**src/rtl/uart_tx_buffered_pkg.sv**
```systemverilog
// Build-time defaults for the buffered UART transmitter: bit timing and store-buffer depth.
package uart_tx_buffered_pkg;

  localparam int unsigned clks_per_bit      = 3;
  localparam int unsigned storebuffer_depth = 4;

  // Occupancy/pointer width: index bits plus one wrap bit.
  function automatic int unsigned ptr_width(input int unsigned depth);
    return $clog2(depth) + 1;
  endfunction

endpackage

```
**src/rtl/uart_tx_buffered_fifo.sv**
```systemverilog
// Generic synchronous FIFO; wrap-bit pointers distinguish full from empty without a counter.
module uart_fifo #(
  parameter int WIDTH = 8,
  parameter int DEPTH = 4
) (
  input  logic                     clk_i,
  input  logic                     rst_i,
  input  logic                     push_i,
  input  logic [WIDTH-1:0]         data_i,
  input  logic                     pop_i,
  output logic [WIDTH-1:0]         data_o,
  output logic                     full_o,
  output logic                     empty_o,
  output logic [$clog2(DEPTH):0]   level_o
);
  localparam int AW = $clog2(DEPTH);
  localparam int PW = AW + 1;

  logic [WIDTH-1:0] mem_q [DEPTH];
  logic [PW-1:0]    wptr_q;
  logic [PW-1:0]    rptr_q;
  logic             do_push;
  logic             do_pop;

  assign empty_o = (wptr_q == rptr_q);
  assign full_o  = (wptr_q[AW] != rptr_q[AW]) && (wptr_q[AW-1:0] == rptr_q[AW-1:0]);
  assign level_o = wptr_q - rptr_q;
  assign data_o  = mem_q[rptr_q[AW-1:0]];
  assign do_push = push_i && !full_o;
  assign do_pop  = pop_i && !empty_o;

  always_ff @(posedge clk_i) begin
    if (rst_i) begin
      wptr_q <= '0;
      rptr_q <= '0;
    end else begin
      if (do_push) wptr_q <= wptr_q + PW'(1);
      if (do_pop)  rptr_q <= rptr_q + PW'(1);
    end
  end

  // Storage needs no reset; the pointers alone define what is valid.
  always_ff @(posedge clk_i) begin
    if (do_push) mem_q[wptr_q[AW-1:0]] <= data_i;
  end

endmodule

```
**src/rtl/uart_tx_buffered.sv**
```systemverilog
// Buffered 8N1 UART transmitter: FIFO-fed serialiser, LSB first, frames back-to-back when queued.
module uart_tx_buffered
  import uart_tx_buffered_pkg::*;
#(
  parameter int CLKS_PER_BIT = clks_per_bit,
  parameter int DEPTH        = storebuffer_depth
) (
  input  logic                   clock,
  input  logic                   reset,
  input  logic                   tx_valid,
  input  logic [7:0]             tx_data,
  output logic                   tx_ready,
  output logic                   tx,
  output logic                   busy,
  output logic [$clog2(DEPTH):0] level
);
  localparam int CW = (CLKS_PER_BIT < 1) ? 1 : $clog2(CLKS_PER_BIT + 1);
  localparam logic [CW-1:0] CNT_LAST = CW'(CLKS_PER_BIT);

  typedef enum logic [1:0] {IDLE, START, DATA, STOP} state_t;

  state_t          state_q;
  logic [CW-1:0]   cnt_q;
  logic [2:0]      bitidx_q;
  logic [7:0]      shreg_q;
  logic            tx_q;

  logic            full;
  logic            empty;
  logic            pop;
  logic            cnt_last;
  logic [7:0]      head;

  uart_fifo #(
    .WIDTH (8),
    .DEPTH (DEPTH)
  ) u_fifo (
    .clk_i   (clock),
    .rst_i   (reset),
    .push_i  (tx_valid),
    .data_i  (tx_data),
    .pop_i   (pop),
    .data_o  (head),
    .full_o  (full),
    .empty_o (empty),
    .level_o (level)
  );

  assign cnt_last = (cnt_q == CNT_LAST);
  // A new byte is taken either from IDLE or on the final stop-bit cycle, so queued frames abut.
  assign pop      = !empty && ((state_q == IDLE) || ((state_q == STOP) && cnt_last));
  assign tx_ready = !full;
  assign busy     = !empty || (state_q != IDLE);
  assign tx       = tx_q;

  always_ff @(posedge clock) begin
    if (reset) begin
      state_q  <= IDLE;
      cnt_q    <= '0;
      bitidx_q <= '0;
      shreg_q  <= '0;
      tx_q     <= 1'b1;
    end else begin
      // Line level follows the state one cycle later, from a flop.
      case (state_q)
        START:   tx_q <= 1'b0;
        DATA:    tx_q <= shreg_q[0];
        default: tx_q <= 1'b1;
      endcase

      case (state_q)
        IDLE: begin
          cnt_q <= '0;
          if (!empty) begin
            shreg_q <= head;
            state_q <= START;
          end
        end
        START: begin
          if (cnt_last) begin
            cnt_q    <= '0;
            bitidx_q <= '0;
            state_q  <= DATA;
          end else begin
            cnt_q <= cnt_q + CW'(1);
          end
        end
        DATA: begin
          if (cnt_last) begin
            cnt_q   <= '0;
            shreg_q <= {1'b0, shreg_q[7:1]};
            if (bitidx_q == 3'd7) begin
              state_q <= STOP;
            end else begin
              bitidx_q <= bitidx_q + 3'd1;
            end
          end else begin
            cnt_q <= cnt_q + CW'(1);
          end
        end
        STOP: begin
          if (cnt_last) begin
            cnt_q <= '0;
            if (!empty) begin
              shreg_q <= head;
              state_q <= START;
            end else begin
              state_q <= IDLE;
            end
          end else begin
            cnt_q <= cnt_q + CW'(1);
          end
        end
        default: state_q <= IDLE;
      endcase
    end
  end

endmodule
```
**config.mk**
```make
export PLATFORM = asap7
export DESIGN_NAME = uart_tx_buffered
export DESIGN_NICKNAME = d
export VERILOG_FILES = /design/src/rtl/uart_tx_buffered_pkg.sv /design/src/rtl/uart_tx_buffered_fifo.sv /design/src/rtl/uart_tx_buffered.sv
export SDC_FILE = /design/constraint.sdc
export NUM_CORES = 1
export LEC_CHECK = 0
export BUFFER_PORTS_ARGS = -buffer_cell BUFx4_ASAP7_75t_R
export CAP_MARGIN = 20
export CELL_PAD_IN_SITES_DETAIL_PLACEMENT = 1
export CELL_PAD_IN_SITES_GLOBAL_PLACEMENT = 1
export CORE_MARGIN = 1
export CORE_UTILIZATION = 30
export CORNER = TC
export DETAILED_ROUTE_END_ITERATION = 12
export GPL_TIMING_DRIVEN = 0
export PLACE_DENSITY_LB_ADDON = 0.1
export SLEW_MARGIN = 20
export SYNTH_ARGS = -nofsm -noshare
export SYNTH_HDL_FRONTEND = slang
export SYNTH_SLANG_ARGS = --single-unit
export TNS_END_PERCENT = 30
```
**constraint.sdc**
```tcl
# times in ps, capacitances in fF
create_clock -name clock -period 710 [get_ports clock]
set_input_delay 35.5 -clock clock [delete_from_list [all_inputs] [get_ports clock]]
set_output_delay 35.5 -clock clock [all_outputs]
set_load 0.5 [all_outputs]
```
### Yosys cells after proc, flatten, opt, wreduce, memory -nomap -nowiden

Memories as Yosys holds them, arrays and structs flattened. A register that Yosys moved wholly into a read port is not among the register bits.
Cells that the tools add are included.

| word-level totals | value |
|---|---|
| memories | 1 |
| logic and storage cells | 66 |
| output and inout bits | 6 |
| register bits after elaboration | 22 |
| RAM bits | 32 |
| input port bits | 11 |

| cells by class | value |
|---|---|
| muxes and demuxes | 22 |
| eq/ne operators | 14 |
| reduce and logical (&&, ||, !) cells | 17 |
| add/subtract/negate cells | 5 |

Memory list:

| name | depth | width | read ports | clocked after memory_dff | wr ports | RTL line | source |
|---|---|---|---|---|---|---|---|
| u_fifo.mem_q | 4 | 8 | 1 | 1 | 1 | uart_tx_buffered_fifo.sv:19 | `logic [WIDTH-1:0] mem_q [DEPTH];` |

Operator list:

| cell | number |
|---|---|
| 2-to-1 mux 8 bit | 3 |
| case mux 8 bit (3 select lines) | 1 |
| 2-to-1 mux 2 bit | 8 |
| != test 2 bit (second input constant) | 6 |
| adder 3 x 1 -> 3 bit (second input constant) | 3 |
| 2-to-1 mux 3 bit | 3 |
| case mux 2 bit (4 select lines) | 1 |
| equality test 2 bit (second input constant) | 3 |
| case mux 3 bit (2 select lines) | 1 |
| logical AND 1 bit | 5 |
| AND reduction 5 bit | 1 |
| case mux 2 bit (2 select lines) | 1 |
| AND reduction 4 bit | 1 |
| nonzero test 2 bit | 2 |
| equality test 3 bit | 1 |
| equality test 3 bit (second input constant) | 1 |
| 2-to-1 mux 1 bit | 3 |
| AND reduction 3 bit | 1 |
| nonzero test 3 bit | 1 |
| OR reduction 3 bit | 1 |
| subtractor 3 bit | 1 |
| adder 2 x 1 -> 2 bit (second input constant) | 1 |
| equality test 2 x 1 -> 1 bit (second input constant) | 1 |
| equality test 2 bit | 1 |
| 5 further kinds | 7 |

### Logic depth before layout (Yosys ltp)

Gate-level depths: netlist (run 1).

| depth | value |
|---|---|
| depth after elaboration | 7 |
| depth in mapped cells | 7 |
| depth with buffers taken out | 5 |

### Modules after synthesis

A second synthesis (run 1) with hierarchy kept.

| unflattened totals | value |
|---|---|
| cell total of the unflattened synthesis | 324 |
| area, all modules | 41.961 um^2 |

By module, submodules not included:

| module | times used | cells each | area an instance (um^2) | sequential area each (um^2) |
|---|---|---|---|---|
| uart_fifo | 1 | 229 | 29.145 | 11.664 |
| uart_tx_buffered | 1 | 95 | 12.816 | 4.666 |

### Worst setup path after synthesis (run 1)

Ideal clock, no wire load.

| timing | value |
|---|---|
| path kind | flip-flop to flip-flop |
| start point | register u_fifo.rptr_q[1] |
| end point | register u_fifo.wptr_q[2] |
| path buffers | 1 |
| data required time | 692.6 ps |
| path slack | 432.3 ps |
| setup time | 17.4 ps |
| cell stages (with the launch flop) | 7 |
| period minus slack after synthesis | 277.7 ps |
| arrival time | 260.2 ps |
| cell sequence | DFFHQNx1 XNOR2x2 AO31x2 OR3x1 BUFx6f XOR2x2 AND2x2 |

| between the ends | value |
|---|---|
| word-level cells in the longest chain between the ends | 4 |

Ends and longest elaborated chain:

| item | RTL line | source |
|---|---|---|
| start, declared | uart_tx_buffered_fifo.sv:21 | `logic [PW-1:0] rptr_q;` |
| start signal, assigned | uart_tx_buffered_fifo.sv:38 | `if (do_pop) rptr_q <= rptr_q + PW'(1);` |
| equality test 2 bit | uart_tx_buffered_fifo.sv:26 | `assign full_o = (wptr_q[AW] != rptr_q[AW]) && (wptr_q[AW-1:0] == rptr_q[AW-1:0]);` |
| logical AND 1 bit | uart_tx_buffered_fifo.sv:26 |  |
| logical NOT 1 bit | uart_tx_buffered_fifo.sv:29 | `assign do_push = push_i && !full_o;` |
| logical AND 1 bit | uart_tx_buffered_fifo.sv:29 |  |
| end signal, assigned | uart_tx_buffered_fifo.sv:37 | `if (do_push) wptr_q <= wptr_q + PW'(1);` |
| end, declared | uart_tx_buffered_fifo.sv:20 | `logic [PW-1:0] wptr_q;` |

No other way between the ends.
A chain may end at the register's enable or synchronous reset.

### Worst setup path in the final report (run 1)

| timing | value |
|---|---|
| start point | register u_fifo.wptr_q[0] |
| end point | output busy |

| between the ends | value |
|---|---|
| word-level cells in the longest chain between the ends | 3 |

Ends and longest elaborated chain:

| item | RTL line | source |
|---|---|---|
| equality test 3 bit | uart_tx_buffered_fifo.sv:25 | `assign empty_o = (wptr_q == rptr_q);` |
| logical NOT 1 bit | uart_tx_buffered.sv:53 | `assign busy = !empty \|\| (state_q != IDLE);` |
| logical OR 1 bit | uart_tx_buffered.sv:53 |  |
| end, declared | uart_tx_buffered.sv:14 | `output logic busy,` |

No other way between the ends.

==> impl.org, run 1 <==
** Clocking
- Num CTS Buffers :: 5
- Clock-pin slew was measured on the worst setup and hold paths at 33 ps.
- At the later pin of the worst-skew pair, clock insertion delay measures slightly above 60 ps.
- Cell at the root of the clock tree :: BUFx4_ASAP7_75t_R
- Total number of clock tree sinks :: 56
- No sink is reached through more buffers than the 2 on the longest clock path.
- Post CTS Setup Buffer Count :: 0
- TritonCTS built the clock tree.
- Htree depth :: 2

** Floorplan
- The die is 13.4 µm tall.
- Row generation in the floorplan step produced 42 rows.
- Width of the die :: 13.4 µm
- 17 I/O pins were placed.
- The total area inside the core boundary comes to 129 µm².
- Starting density of the core :: 30.4%
- Total die area :: 181 µm²

** Routing
- Dividing the detail-routed wire length by the instance count gives roughly 1.9 µm.
- For this block, wires on M2 add up to between 300 and 400 µm.
- DRT Wirelength :: 777 µm
- In this run, the number of DRC markers left after iteration 0 of detailed routing was 22.
- Routed vias/inst :: around 6.0
- After detailed routing, the M3 layer carries 382 µm of wire.
- In the routed design, unresolved DRC markers number 0.
- Total via count in the routed design :: 2481
- M4 WL post-DR :: 23 µm
- For this run, the detailed router's first-pass iteration total came to 4.
- Once detail routing completed, the nets flagged for antenna violations numbered 0.

** STA
- Max_slew headroom :: 78.0%
- In the finished design, the share of the clock period the worst path needs comes to 45.4%.
- At the pin with the least slew margin, the transition time is 70.3 ps.
- Post-Route Setup TNS :: 0 ps
- Setup repair after global routing missed its margin :: no
- Max Clock Skew :: 5.03 ps
- Setup violations remaining at the end of the flow were counted as 0.
- Worst hold slack after final layout :: 6.64 ps
- Final count of pins violating max slew :: 0
- Final count of hold timing violations :: 0
- Final min period :: 322 ps
- Upper clock frequency limit :: 3.10 GHz

** Yosys
- Mapped Nets :: 310
- Part of the Yosys area used for sequential elements :: 41.6%
- Yosys warnings :: 1
- Counting flops and latches in the post-synthesis netlist gives between 50 and 60.
- Unique masters post-synth :: 31
- Syn Std Cell Area :: 39.3 µm²
- Each instance of the synthesized netlist takes up on average around 0.13 µm².
- Syn Inst Count :: 298
- Async S/R FF share, synth :: 0%
- The most used flip-flop cell after synthesis is DFFHQNx1_ASAP7_75t_R.

** Worst setup path
- STA classifies the critical path startpoint as a register.
- The signal on the critical path passes through XNOR2x1 -> AND3x1 -> AND3x1 -> INVx1 -> BUFx4.
- STA puts the critical path data arrival time at 287 ps.
- In this run the worst path has a maximum fanout of 6.
- Together, buffers and inverters on the worst path number 2.
- The slowest stage of the critical path belongs to the cell DFFHQNx1_ASAP7_75t_R.
- Critical path data required time :: between 600 and 700 ps
- Critical path type :: register to output pin
- Critical Path Max Stage Delay :: 83 ps
- By instance count, the cell type seen most on the critical path is AND3x1_ASAP7_75t_R.
- STA classifies the critical path endpoint as an output pin.
- Grouping stages by cell kind, the critical path spends the most delay in flip-flops.

** GRT
- The first global-routing pass estimated around 1.2 mm of wire.
- Entering global routing, the biggest net connects 18 pins.
- Via count of the first global-routing pass :: 2512
- Global routing finished with a remaining overflow of 0.
- Global routing used 5.67% of the available tracks across all layers.

** Cells and area
- For this run, the number of standard cells in the final layout without fillers is 415.
- Total number of nets in the final design :: 342
- The number of antenna diodes in the final layout is 0.
- Ratio of cells with drive above 1 in the final layout :: 37.8%
- From synthesis to final layout, the design area changed by 14.9%.

** Place
- Half-perimeter wire length of the detailed placement result :: 545 µm
- In this run the tool buffered the top-level ports with 16 buffer cells.
- Gpl congestion :: 0.526
- # placed instances :: 398

** Pwr
- In this run the static leakage power is 39.3 nW.
- Power per Cell Area :: between 8000 and 9000 mW/mm²
- Maximum vdd drop :: approximately 1.8 mV

** Min path
- Min-Delay Path Class :: input port to register

** Status
- The run finished with clean final reports.

** Flow run
- Count of maximum capacitance violations :: 0
## synth_stat cells (all sizes together) (2+ instances only)
| cell type | number | area, µm² |
|---|---|---|
| NOR2 | 17 | 1.49 |
| OR3 | 16 | 1.40 |
| DFFHQN | 56 | 16.3 |
| NAND2 | 45 | 3.94 |
| AO21 | 9 | 0.787 |
| XOR2 | 4 | 0.642 |
| BUF | 15 | 1.82 |
| OR2 | 2 | 0.175 |
| OA21 | 33 | 3.37 |
| AND3 | 10 | 0.875 |
| INV | 38 | 1.66 |
| XNOR2 | 6 | 0.977 |
| AND2 | 7 | 0.671 |
| OAI21 | 5 | 0.583 |
| OA211 | 24 | 2.80 |
## report_power, final
part           switching, mW  total (mW)  internal, mW  leakage [nW]
Sequential            0.0235       0.168         0.144          12.6
Clock                 0.0323      0.0615        0.0292          1.51
Combinational         0.0619       0.150        0.0881          25.2
## cells in the final DEF (no fill, tap or decap)
cell,instances
OR3x1_ASAP7_75t_R,16
AO21x1_ASAP7_75t_R,9
NAND2x1_ASAP7_75t_R,45
OAI22x1_ASAP7_75t_R,1
AND4x1_ASAP7_75t_R,1
BUFx4_ASAP7_75t_R,21
BUFx3_ASAP7_75t_R,2
XOR2x2_ASAP7_75t_R,4
AO221x1_ASAP7_75t_R,1
AO31x2_ASAP7_75t_R,1
AND3x1_ASAP7_75t_R,10
BUFx6f_ASAP7_75t_R,7
INVx1_ASAP7_75t_R,38
INVx5_ASAP7_75t_R,1
XNOR2x1_ASAP7_75t_R,1
DFFHQNx1_ASAP7_75t_R,56
OR2x2_ASAP7_75t_R,2
AO32x1_ASAP7_75t_R,1
AND5x1_ASAP7_75t_R,1
OAI21x1_ASAP7_75t_R,5
AND2x4_ASAP7_75t_R,1
XNOR2x2_ASAP7_75t_R,5
OA21x2_ASAP7_75t_R,33
AND2x2_ASAP7_75t_R,6
NOR3x2_ASAP7_75t_R,1
OA211x2_ASAP7_75t_R,24
NOR2x1_ASAP7_75t_R,17
BUFx12f_ASAP7_75t_R,1
OR4x1_ASAP7_75t_R,1
BUFx2_ASAP7_75t_R,15
AOI211x1_ASAP7_75t_R,1
FAx1_ASAP7_75t_R,1
BUFx24_ASAP7_75t_R,1
OR5x1_ASAP7_75t_R,1
## area by class of cell
| type | count | area, µm² |
|---|---|---|
| Timing Repair Buffer | 25 | 2.29 |
| Buffer | 15 | 1.82 |
| Fill cell | 759 | 84.1 |
| Multi-Input combinational cell | 189 | 19.4 |
| Sequential cell | 56 | 16.3 |
| Tap cell | 84 | 2.45 |
| Clock buffer | 7 | 1.02 |
| Clock inverter | 1 | 0.102 |
| Inverter | 38 | 1.66 |
## sequential cells by signal, indices dropped and copies added (netlist names), named ones only
signal         count
u_fifo.wptr_q      3
u_fifo.mem_q      32
state_q            2
cnt_q              2
bitidx_q           3
tx                 1
shreg_q            8
u_fifo.rptr_q      3
## worst min-delay path, cell delays in order
cell                delay, ps
BUFx2_ASAP7_75t_R          13
BUFx4_ASAP7_75t_R          25
NOR2x1_ASAP7_75t_R         11
## through the flow
step	utilization, %	setup WS (ps)	power, mW	area [µm²]
6_report	34.9	388	0.379	45.1
3_3_place_gp	33.5	414	0.323	43.3
3_5_place_dp	33.5	413	0.323	43.3
5_1_grt	34.9	374	0.395	45.1
2_1_floorplan	-	432	0.298	39.3
4_1_cts	34.9	385	0.383	45.1
## logic make-up (layout without fill, tap and decap cells)
kind of cell / count (synthesis) / after routing / synth area share, %
flip-flops: 56 / 56 / 41.6
AND/OR/NAND/NOR: 102 / 102 / 23.6
adder cells (fa/ha/maj): 1 / 1 / 0.520
buffers and inverters: 53 / 86 / 8.87
AO/OA/AOI/OAI: 76 / 76 / 21.3
XOR/XNOR: 10 / 10 / 4.12
## per-layer routing
metal | part of all wire, % | global-route usage, % | up-vias
M4 | 3.0 | 1.49 | 18
M3 | 49 | 11.5 | 47
M7 | 0 | 0 | -
M6 | 0 | 0 | 0
M2 | 45 | 12.6 | 1372
M1 | - | - | 1044
M5 | 2.6 | 2.00 | 0
## worst paths after layout
kind / start / to / slack (ps) / cells past startpoint
worst min-delay path: reset / state_q[0] / 7 / 3
worst max register to register: u_fifo.rptr_q[1] / u_fifo.mem_q[2][6] / 411 / 7
worst max-delay path: u_fifo.wptr_q[0] / busy / 388 / 5
worst min register to register: u_fifo.mem_q[0][7] / u_fifo.mem_q[0][7] / 53 / 1
## repair_timing
item / 4_1_cts / 5_1_grt
resized for setup: 0 / 0
hold endpoints to repair: 18 / 1
setup endpoints to repair: 0 / 0
hold buffers: 8 / 1
Power figures use the tool's default switching activity.
==> run 2, diff against run 1 <==
--- a/config.mk
+++ b/config.mk
@@ -5,6 +5,7 @@
 export SDC_FILE = /design/constraint.sdc
 export NUM_CORES = 1
 export LEC_CHECK = 0
+export ABC_AREA = 1
 export BUFFER_PORTS_ARGS = -buffer_cell BUFx4_ASAP7_75t_R
 export CAP_MARGIN = 20
 export CELL_PAD_IN_SITES_DETAIL_PLACEMENT = 1
==> constraint.sdc (replaced) <==
# times in ps, capacitances in fF
create_clock -name clock -period 331 [get_ports clock]
set_input_delay 16.55 -clock clock [delete_from_list [all_inputs] [get_ports clock]]
set_output_delay 16.55 -clock clock [all_outputs]
set_load 0.5 [all_outputs]
==> impl.org, run 2 <==
** Yosys
- Simple-gate area share of the yosys netlist :: 21.4%
- Count leader, synth :: OAI21x1_ASAP7_75t_R
- Combinational family with the most area after synthesis :: compound AO/OA/AOI/OAI gates
- Xor and xnor area share after synthesis :: 3.08%
- The synthesized netlist devotes 30.3% of its cell area to compound gates.
- Syn Std Cell Area :: 46.9 µm²
- Area contributors post-synth :: DFFHQNx1_ASAP7_75t_R, OAI21x1_ASAP7_75t_R, NOR2x1_ASAP7_75t_R, NAND2x1_ASAP7_75t_R, INVx1_ASAP7_75t_R
- Mapped Nets :: 394
- Most area-hungry cell type in the Yosys netlist :: DFFHQNx1_ASAP7_75t_R
- Unique masters post-synth :: 23
- Mean instance size in the synthesized netlist :: 0.123 µm²
- After synthesis, the most frequently instantiated cells are OAI21x1_ASAP7_75t_R, INVx1_ASAP7_75t_R, DFFHQNx1_ASAP7_75t_R, NOR2x1_ASAP7_75t_R, NAND2x1_ASAP7_75t_R.
- After technology mapping, the gate count stands at 382.
- Async S/R FF share, synth :: 0%
- After synthesis, the largest area contributor takes up 34.8% of total cell area.
- The share of the Yosys chip area taken by registers is 34.8%.
- For this run, the number of Yosys warnings is 1.
- Most common flop cell mapped by yosys :: DFFHQNx1_ASAP7_75t_R
- Summing the areas of all fa, ha and maj instances in the mapped netlist gives 0.435% of the synthesized area.
- Synthesis inferred 56 register bits.

** Worst setup path
- The critical path starts at u_fifo.wptr_q[0].
- In this run the critical register-to-register path is launched from state_q[1].
- STA puts the critical path data required time at about 310 ps.
- Critical path type :: register to output pin
- Destination of the critical timing path :: busy
- Cell Chain, Critical Path :: BUFx6f -> XOR2x2 -> NOR2x1 -> NAND2x1 -> OR3x1 -> BUFx4
- In this run the worst path has a maximum fanout of 8.
- The worst setup path is captured at an output pin.
- Worst reg-to-reg setup slack :: 26 ps
- STA classifies the critical path startpoint as a register.
- The endpoint identified for the worst register-to-register timing path is shreg_q[6].
- Number of cells traversed by the worst register-to-register path :: 8
- Among all stages on the critical path, the largest delay is contributed by DFFHQNx1_ASAP7_75t_R.
- In this design, the stage delay of the slowest critical-path cell is about 57 ps.
- At the worst endpoint, the arrival time is 301 ps.

** Routing
- Total via count in the routed design :: 2983
- Routed wire length on M3 :: approximately 460 µm
- The count of nets left with antenna violations once routing finished came out at 0.
- After the first detailed-routing iteration, the DRC count stood at 29.
- Routed vias/inst :: between 5 and 6
- Wire length on M2 :: 404 µm
- Wires add up to 915 µm.
- Wire segments on M4 add up to 26 µm in the final route.
- DRC violations left :: 0
- Before antenna repair, the detailed router went through 2 iterations.
- After detailed routing, the average wire length per cell comes to between 1.5 and 2 µm.

** Pwr
- Power per Cell Area :: 15400 mW/mm²
- Post-layout power :: between 0.8 and 0.9 mW
- Static Leakage :: 42.5 nW
- VDD sags by at most 3.71 mV.

** Cells and area
- Number of flip-flops in the largest register :: 32
- Leading cell types in the layout, fill and taps excluded :: OAI21x1_ASAP7_75t_R, INVx1_ASAP7_75t_R, DFFHQNx1_ASAP7_75t_R
- The repair_antennas step left the layout with diodes totalling 0.
- Ratio of cells with drive above 1 in the final layout :: 20.6%
- Final core occ :: 34.2%
- The library cell used most frequently in the layout, excluding fill and tap cells, is OAI21x1_ASAP7_75t_R.
- The net count of the finished layout is 429.
- The area growth from synthesis to layout is 12.9%.

** STA
- Hold timing on the final database bottoms out at a slack of 7.52 ps.
- For the pin with the worst max-slew slack, the measured transition is 101 ps.
- Between clock sinks in the finished design, the worst skew comes to 4.03 ps.
- Static timing analysis puts the maximum clock frequency at 3.15 GHz.
- Setup repair after global routing left no endpoint under its margin.
- The max-slew violation count came to 0.
- Setup violations remaining at the end of the flow were counted as 0.
- Post-route worst setup slack :: 13.4 ps
- The count of final hold-check violations came to 0.
- Part of the cycle the worst path needs :: 95.9%
- Measured against its own limit, the worst slew margin works out to 68.6%.
- Final min period :: ~320 ps
- After routing, the total negative slack on setup checks comes to 0 ps.

** Clocking
- In this run the clock root is driven by a BUFx4_ASAP7_75t_R.
- For this design, the sink count on the clock tree is 56.
- Buffers inserted during clock tree synthesis total 5.
- CTS tree :: done
- After clock tree synthesis, the clock-pin slew on the worst setup and hold paths is 30 ps.
- CTS built an H-tree with a depth of 2.
- For the worst-skew pair, the clock arrives at the later sink with an insertion delay of about 60 ps.
- In this run the deepest clock path goes through 2 buffers.

** Place
- At the placement stage, the worst setup path has a slack of 23.7 ps.
- During placement, the flow inserted port buffers numbering 16.
- The congestion estimate from routability-driven global placement came to 0.505.
- Half-perimeter wire length of the detailed placement result :: between 600 and 700 µm

** Floorplan
- The floorplan has 46 rows.
- During I/O placement, the number of pins put on the boundary was 17.
- Measured along the y axis, the die boundary spans 14.5 µm.
- The floorplan step defined a die boundary enclosing 210 µm².
- The floorplan step defined a core boundary enclosing 155 µm².
- Width of the die :: 14.5 µm
- Starting density of the core :: 30.3%

** GRT
- Via count of the first global-routing pass :: 2943
- The first global-routing pass estimated about 1.5 mm of wire.
- Gr usage total :: ~5.7%
- Pin count of the biggest net entering global routing :: 16
- Grt ovf :: 0

** Min path
- The min-delay analysis places its worst path in the category input port to register.

** Flow run
- The tool flagged a number of max-cap violations equal to 0.

** Status
- Status :: completed
[run 2: cell count changes after synthesis, moves of 15 or more]
cell                 before  now
OA211x2_ASAP7_75t_R      24    2
OAI21x1_ASAP7_75t_R       5   93
INVx1_ASAP7_75t_R        38   69
OR3x1_ASAP7_75t_R        16    1
NOR2x1_ASAP7_75t_R       17   41
OA21x2_ASAP7_75t_R       33    4
AOI21x1_ASAP7_75t_R       0   18
[run 2: metrics by stage]
step	instances	cell area, µm²
floorplan	382	46.9
global placement	490	51.2
detailed placement	490	51.2
CTS	506	52.7
global route	509	52.9
finish	509	52.9
[run 2: how the worst min path moves through the flow]
stage | to | slack [ps] | depth (start not counted) | from
final | u_fifo.mem_q[3][0] | 8 | 4 | tx_valid
after global routing | u_fifo.mem_q[3][1] | 5 | 4 | tx_valid
after CTS | u_fifo.mem_q[3][1] | 4 | 4 | tx_valid
after detailed placement | u_fifo.mem_q[0][6] | 62 | 3 | u_fifo.mem_q[0][6]
after global placement | u_fifo.mem_q[0][0] | 61 | 3 | u_fifo.mem_q[0][0]
after floorplan | u_fifo.mem_q[3][7] | 35 | 2 | tx_data[7]
[run 2: power breakdown]
group | switching [mW] | total, mW | internal (mW)
Clock | 0.0637 | 0.107 | 0.0433
Sequential | 0.0206 | 0.309 | 0.288
Combinational | 0.250 | 0.400 | 0.150
[run 2: area by class of cell]
cell class	count	area (µm²)
inverter	74	3.40
clock buffer	7	0.787
fill	925	102
timing repair buffer	28	2.55
sequential	56	16.3
tap	92	2.68
multi-input combinational	239	25.9
buffer	13	1.27
[run 2: critical path: cells and delay by family, from the launching register on]
family	cells	cell delay, ps
and+or+nand+nor	3	92
DFF	1	57
buffers and inverters	2	48
xor gates and xnor gates	1	40
[run 2: timing repair]
item	in CTS	in global routing
setup buffers	0	3
gates resized for setup	1	0
endpoints found under the setup margin	1	1
hold endpoints to repair	33	0
hold buffers	9	0
[run 2: cell families (layout without fill, tap and decap cells)]
group	after synthesis	in the layout
fa+ha+maj	1	1
compound gates	124	124
simple gates	105	105
flops	56	56
buf+inv	87	122
xor+xnor	9	9
[run 2: layer usage]
layer  track usage (%)  vias up  part of all wire, %
M1                   -     1261                    -
M2                12.5     1673                   44
M3                11.9       32                   51
M4                1.79       17                  2.8
M5                1.34        0                  2.1
M6                   0        0                    0
M7                   0        -                    0
